**src/rtl/seq_frame_transmitter.sv**
```systemverilog
// Serialises DATA_W-bit words MSB first behind a fixed sync preamble, followed by an idle gap.
// Optional macro PARITY_EN appends one even-parity bit after the payload.
module seq_frame_transmitter #(
  parameter int               DATA_W   = 8,
  parameter int               PRE_W    = 4,
  parameter logic [PRE_W-1:0] PREAMBLE = PRE_W'(4'b1010),
  parameter int               GAP      = 1
) (
  input  logic              clk,
  input  logic              reset,
  input  logic [DATA_W-1:0] in_data,
  input  logic              in_valid,
  output logic              in_ready,
  output logic              out,
  output logic              out_valid,
  output logic              busy
);

  localparam int MAX_A = (PRE_W > DATA_W) ? PRE_W : DATA_W;
  localparam int MAX_C = (MAX_A > GAP) ? MAX_A : GAP;
  localparam int CNT_W = $clog2(MAX_C + 1);

  localparam logic [CNT_W-1:0] PRE_LAST  = CNT_W'(PRE_W - 1);
  localparam logic [CNT_W-1:0] DATA_LAST = CNT_W'(DATA_W - 1);
  localparam logic [CNT_W-1:0] GAP_LAST  = CNT_W'(GAP - 1);

  typedef enum logic [2:0] {
    S_IDLE,
    S_PRE,
    S_DATA,
`ifdef PARITY_EN
    S_PAR,
`endif
    S_GAP
  } state_t;

  state_t            state;
  logic [CNT_W-1:0]  cnt;
  logic [DATA_W-1:0] shreg;
  logic [PRE_W-1:0]  pre_sr;
`ifdef PARITY_EN
  logic              parity;
`endif

  assign in_ready = (state == S_IDLE);
  assign busy     = (state != S_IDLE);

  // out/out_valid are loaded on the edge that enters each bit cycle, so the
  // first preamble bit appears in the cycle right after the accept edge.
  always_ff @(posedge clk or posedge reset) begin
    if (reset) begin
      state     <= S_IDLE;
      cnt       <= '0;
      shreg     <= '0;
      pre_sr    <= '0;
      out       <= 1'b0;
      out_valid <= 1'b0;
`ifdef PARITY_EN
      parity    <= 1'b0;
`endif
    end else begin
      case (state)
        S_IDLE: begin
          if (in_valid) begin
            shreg     <= in_data;
            pre_sr    <= PREAMBLE << 1;
            out       <= PREAMBLE[PRE_W-1];
            out_valid <= 1'b1;
            cnt       <= '0;
            state     <= S_PRE;
`ifdef PARITY_EN
            parity    <= ^in_data;
`endif
          end
        end
        S_PRE: begin
          if (cnt == PRE_LAST) begin
            cnt   <= '0;
            out   <= shreg[DATA_W-1];
            shreg <= shreg << 1;
            state <= S_DATA;
          end else begin
            cnt    <= cnt + 1'b1;
            out    <= pre_sr[PRE_W-1];
            pre_sr <= pre_sr << 1;
          end
        end
        S_DATA: begin
          if (cnt == DATA_LAST) begin
            cnt <= '0;
`ifdef PARITY_EN
            out   <= parity;
            state <= S_PAR;
`else
            out       <= 1'b0;
            out_valid <= 1'b0;
            state     <= S_GAP;
`endif
          end else begin
            cnt   <= cnt + 1'b1;
            out   <= shreg[DATA_W-1];
            shreg <= shreg << 1;
          end
        end
`ifdef PARITY_EN
        S_PAR: begin
          cnt       <= '0;
          out       <= 1'b0;
          out_valid <= 1'b0;
          state     <= S_GAP;
        end
`endif
        S_GAP: begin
          if (cnt == GAP_LAST) begin
            cnt   <= '0;
            state <= S_IDLE;
          end else begin
            cnt <= cnt + 1'b1;
          end
        end
        default: begin
          out       <= 1'b0;
          out_valid <= 1'b0;
          cnt       <= '0;
          state     <= S_IDLE;
        end
      endcase
    end
  end

endmodule

```
**config.mk**
```make
export PLATFORM = ihp-sg13g2
export DESIGN_NAME = seq_frame_transmitter
export DESIGN_NICKNAME = d
export VERILOG_FILES = /design/src/rtl/seq_frame_transmitter.sv
export SDC_FILE = /design/constraint.sdc
export NUM_CORES = 1
export LEC_CHECK = 0
export BUFFER_PORTS_ARGS = -buffer_cell sg13g2_buf_2
export CORE_MARGIN = 24
export CORE_UTILIZATION = 43
export CTS_CLUSTER_DIAMETER = 80
export DETAILED_ROUTE_END_ITERATION = 10
export PLACE_DENSITY = 0.7
export RECOVER_POWER = 25
export SYNTH_ARGS = -nofsm -noshare
export SYNTH_HDL_FRONTEND = slang
export SYNTH_SLANG_ARGS = --single-unit
```
**constraint.sdc**
```tcl
create_clock -name clk -period 1.1 [get_ports clk]
set_input_delay 0.33 -clock clk [delete_from_list [all_inputs] [get_ports clk]]
set_output_delay 0.33 -clock clk [all_outputs]
set_load 0.05 [all_outputs]
```
## After elaboration in Yosys (flattened, before gate mapping)

Index checks and enable logic that the tools add are counted.

| storage, ports and cells | value |
|---|---|
| latch bits | 0 |
| output and inout bits | 4 |
| flip-flop bits (word level) | 21 |
| RAM bits | 0 |
| logic and storage cells | 54 |
| bits of input ports | 11 |
| memories | 0 |
| bits in read-only memories | 0 |

| operators by class | value |
|---|---|
| $mul | 0 |
| multiplexer cells | 23 |
| add/sub/neg operators | 1 |
| $lt $le $gt $ge | 0 |
| reduce and logical (&&, ||, !) cells | 11 |
| bitwise gates (word level) | 2 |
| divide/modulo/power cells | 0 |
| equality and inequality tests | 11 |
| shift-type cells | 0 |

Operator list:

| cell | count |
|---|---|
| $mux 4 | 6 |
| $mux 8 | 3 |
| $pmux 8 s3 | 1 |
| $pmux 4 s4 | 1 |
| $mux 3 | 4 |
| $ne 2x2->1 const B | 6 |
| $pmux 3 s4 | 1 |
| $pmux 4 s2 | 1 |
| $reduce_and 4->1 | 2 |
| $eq 3x2->1 const B | 2 |
| $reduce_and 3->1 | 2 |
| $reduce_bool 3->1 | 2 |
| $add 4x1->4 const B | 1 |
| $eq 4x2->1 const B | 1 |
| $eq 4x3->1 const B | 1 |
| $logic_not 4->1 | 1 |
| $mux 1 | 4 |
| $pmux 1 s4 | 1 |
| $eq 3x1->1 const B | 1 |
| $logic_not 3->1 | 1 |
| $pmux 1 s3 | 1 |
| $not 1->1 | 2 |
| $reduce_and 2->1 | 1 |
| $reduce_bool 2->1 | 1 |
| $reduce_or 2->1 | 1 |

## Logic depth before layout (Yosys ltp)

| depth | value |
|---|---|
| word-level depth | 4 |
| gate-level depth with buffers | 6 |

## Least setup slack after synthesis

Ideal clock, no wire load.

| path | value |
|---|---|
| kind | reg2reg |
| from | register state[1] |
| to | register cnt[2] |
| setup time | 0.117 ns |
| setup slack | -0.075 ns |
| data arrival time | 1.058 ns |
| stages on the path, launching flop included | 6 |
| required time | 0.983 ns |
| clock period less this slack | 1.175 ns |
| path through | dfrbpq_1 -> buf_4 -> or2_1 -> inv_1 -> nor4_1 -> a21o_1 |

| between the ends | value |
|---|---|
| longest elaborated chain between the ends | 2 |
| elaborated cells between the ends (all ways) | 6 |

Ends and longest elaborated chain:

| element | RTL line | RTL |
|---|---|---|
| start: declaration | 37 | `state_t state;` |
| start signal: assignment | 52 | `state <= S_IDLE;` |
| start signal: assignment | 70 | `state <= S_PRE;` |
| start signal: assignment | 81 | `state <= S_DATA;` |
| $logic_not 3->1 * | n/a |  |
| named net in_ready | 13 | `output logic in_ready,` |
| $pmux 4 s4 / $ne 2x2->1 (equally long branches) | n/a |  |
| end signal: assignment | 83 | `cnt <= cnt + 1'b1;` |
| end signal: assignment | 100 | `cnt <= cnt + 1'b1;` |
| end signal: assignment | 118 | `cnt <= cnt + 1'b1;` |
| end: declaration | 38 | `logic [CNT_W-1:0] cnt;` |

Mark *: on every way through the listed nets, which the timed path passes. The rest lies on a longest branch.
A chain may end at the register's enable or synchronous reset.

## Final worst setup path

| path | value |
|---|---|
| from | register state[0] |
| to | output in_ready |

| between the ends | value |
|---|---|
| longest elaborated chain between the ends | 1 |

Ends and longest elaborated chain:

| element | RTL line | RTL |
|---|---|---|
| $logic_not 3->1 | 45 | `assign in_ready = (state == S_IDLE);` |
| end: declaration | 13 |  |

Every way passes these cells.

==> reports/qor_table.md <==
| Step | Metric | This run |
|:---|:---|:---|
| outcome | Result of the run | finished clean |
| place | Number of buffers inserted by port buffering | 14 |
| clocking | Max clock buf depth | 2 |
| synthesis | Total number of yosys warnings | 1 |
| timing | Worst-margin pin slew | 325 ps |
| synthesis | Most used flip-flop cell after synthesis | sg13g2_dfrbpq_1 |
| timing | Time the worst path needs with I/O delays and setup | 1040 ps |
| floorplanning | Chip Height | 112 um |
| clocking | Number of levels the H-tree was split into | 2 |
| worst setup path | CP Data Required Time | 770 ps |
| timing | Max frequency | 960 MHz |
| detailed routing | Via count | 807 |
| clocking | Root Buffer | sg13g2_buf_2 |
| worst setup path | Crit path launch type | flip-flop |
| synthesis | Distinct cell type count after synthesis | 27 |
| synthesis | Count of mapped cells out of synthesis | 96 |
| clocking | Clock tree from TritonCTS | built |
| floorplanning | Initial standard-cell utilization of the core | 45.5% |
| finish | Final core occ | 53.7% |
| finish | Leading cell types in the layout, fill and taps excluded | sg13g2_buf_2 (19), sg13g2_dfrbpq_1 (16), sg13g2_mux2_1 (14), sg13g2_buf_1 (14), sg13g2_inv_1 (13) |
| floorplanning | Die boundary width | 112 um |
| timing | Clock skew after layout | 11.9 ps |
| synthesis | Mean instance size in the synthesized netlist | 18.2 um^2 |
| worst hold path | Class of the tightest hold or removal check | flip-flop to flip-flop |
| detailed routing | WL per Instance | 24.1 um |
| place | Post-Place Cells | 120 |
| timing | Max-fanout violation count | 0 |
| grt | Via count of the first global-routing pass | 836 |
| place | Global placer's final weighted congestion | 0.457 |
| clocking | Clock insertion delay at the later pin of the skew report | 190 ps |
| place | Worst slack, placed | 26.0 ps |
| worst setup path | Crit path max-delay cell type | sg13g2_dfrbpq_2 |
| grt | Global router's overall resource usage | 3.74% |
| clocking | CTS clock-pin slew for the worst setup and hold paths | 60 ps |
| timing | Part of the cycle the worst path needs | 94.7% |
| grt | Antenna violations before repair | 0 |
| power and ir drop | Peak ir drop on the vdd network | 10.1 mV |
| worst setup path | Class of the most critical setup path | flip-flop to primary output |
| synthesis | Sequential element share of the synthesized area | 50.6% |
| synthesis | Total of flip-flops plus latches after synthesis | 18 |
| worst setup path | Critical path, cell by cell | or2_1 > inv_2 > buf_8 |
| detailed routing | Count of antenna-violating nets left after detailed routing | 0 |
| floorplanning | Count of standard-cell rows | 16 |
| floorplanning | Die area | 12500 um^2 |
| clocking | TritonCTS sink count | 18 |
| worst setup path | Crit end category | primary output |
| detailed routing | Drt via density | 6.16 |
| grt | Global-route wire length before repair | 4.98 mm |
| floorplanning | I/O pin count | 15 |
| detailed routing | Drt pass-1 iters | 4 |
| timing | Final Hold Violating Endpoints | 0 |
| finish | Cell area after layout | 2060 um^2 |
| grt | Leftover overflow at the end of global routing | 0 |
| finish | Area growth, synth to finish | 18.1% |
| timing | Setup ws final | 58.7 ps |
| worst setup path | Max stage delay on crit path | 210 ps |
| clocking | CTS Hold Bufs | 0 |
| grt | Largest net degree at the start of global routing | 9 |
| timing | Setup Viol. Count Final | 0 |
| power and ir drop | Power Density | 1410 nW/um^2 |
| worst setup path | Crit path max fanout | 5 |
| timing | Total Negative Setup Slacks | 0 ps |
| timing | Setup repair after global routing missed its margin | false |
| finish | Non-Filler Instances | 131 |
| finish | Final layout net count | 142 |
| detailed routing | Total wire length after detailed routing | 3.16 mm |
| finish | Most common library cell in the layout ignoring fill and taps | sg13g2_buf_2 |
| floorplanning | Total number of tap cells | 0 |
| place | DP HPWL | 2.41 mm |
| job | Maximum capacitance violations | 0 |
| worst setup path | Critical Path AT | 710 ps |
| clocking | Inserted Clock Buffers | 5 |
| detailed routing | Count of unresolved DRC violations after routing | 0 |
| place | Placed inst area | 1950 um^2 |
| timing | Worst-case headroom to the max-slew limit | 87.0% |
| timing | Fin. max-slew vios | 0 |
| detailed routing | Violation count after the first detailed-route iteration | 104 |
| floorplanning | Placeable core region | 3830 um^2 |
| power and ir drop | Leakage power total | 123 nW |
| finish | Share of final-layout standard cells stronger than drive strength 1 | 23.7% |
| synthesis | Net count after synthesis | 107 |
| finish | Ant. Diodes | 0 |
| synthesis | Cell Area, Synth | 1740 um^2 |
## kinds of logic after synthesis
kind of cell	share of synthesized area, %
and+or+nand+nor	15.7
AOI/OAI and AO/OA	11.8
DFF	50.6
muxes	15.7
buffers and inverters	5.41
xor gates and xnor gates	0.833
## final cells by class
| class | instances | area [um^2] |
|---|---|---|
| clock inverters | 2 | 10.9 |
| flip-flops and latches | 18 | 885 |
| inverters | 12 | 67.1 |
| multi-input cells | 64 | 775 |
| fillers | 209 | 1770 |
| repair buffers | 30 | 276 |
| clock buffers | 5 | 45.4 |
## timing repair
| action | in CTS | in global routing |
|---|---|---|
| setup endpoints to repair | 2 | 9 |
| resized for setup | 3 | 2 |
| setup buffers | 2 | 2 |
## path summary, 6_finish.rpt
| path | slack (ps) | startpoint | endpoint | cells past startpoint |
|---|---|---|---|---|
| worst max-delay path | 60 | state[0] | in_ready | 3 |
| worst min-delay path | 310 | out | out | 2 |
| worst max register to register | 80 | state[1] | shreg[5] | 6 |
| worst min register to register | 310 | out | out | 2 |
| max in group asynchronous | 420 | reset | shreg[7] | 3 |
| min in group asynchronous | 400 | reset | shreg[4] | 2 |
## report_power, final
| part | switching (mW) | internal (mW) |
|---|---|---|
| Sequential | 0.124 | 1.29 |
| Clock | 0.148 | 0.0958 |
| Combinational | 0.590 | 0.658 |
| Total | 0.862 | 2.04 |
## routing by layer
| layer | track usage, % | routed length [um] | part of all wire, % |
|---|---|---|---|
| Metal2 | 9.90 | 1810 | 57 |
| Metal3 | 5.59 | 1240 | 39 |
| Metal4 | 0 | 110 | 3.5 |
| Metal5 | 0 | 0 | 0 |
## Yosys cell counts, drive strengths merged, types with 2 or more instances
cell,n,share of area [%]
dfrbpq,18,51
mux2,15,16
inv,12,3.7
a21oi,8,4.5
nor3,7,4.1
o21ai,6,3.1
a21o,4,2.9
nand2,4,1.7
nor2,3,1.5
a22oi,2,1.2
and2,2,1.1
buf,2,1.7
nand2b,2,1.4
nand3,2,1.0
nor4,2,1.2
or2,2,1.0
## registers in the layout, indices dropped and copies added (netlist names)
register / cells
pre_sr: 2
out_valid: 1
state: 2
out: 1
shreg: 8
cnt: 4
## critical path, delay by kind of cell, from the launching register on
family,cells,cell delay [ps]
DFF,1,210
buffers and inverters,2,170
and+or+nand+nor,1,140
## through the flow
stage	total power, mW	hold WS (ps)
2_1_floorplan	2.29	277
3_3_place_gp	2.57	286
3_5_place_dp	2.60	291
4_1_cts	2.88	308
5_1_grt	3.08	329
6_report	2.90	306
Note: power is estimated with default switching activity, not from simulation.
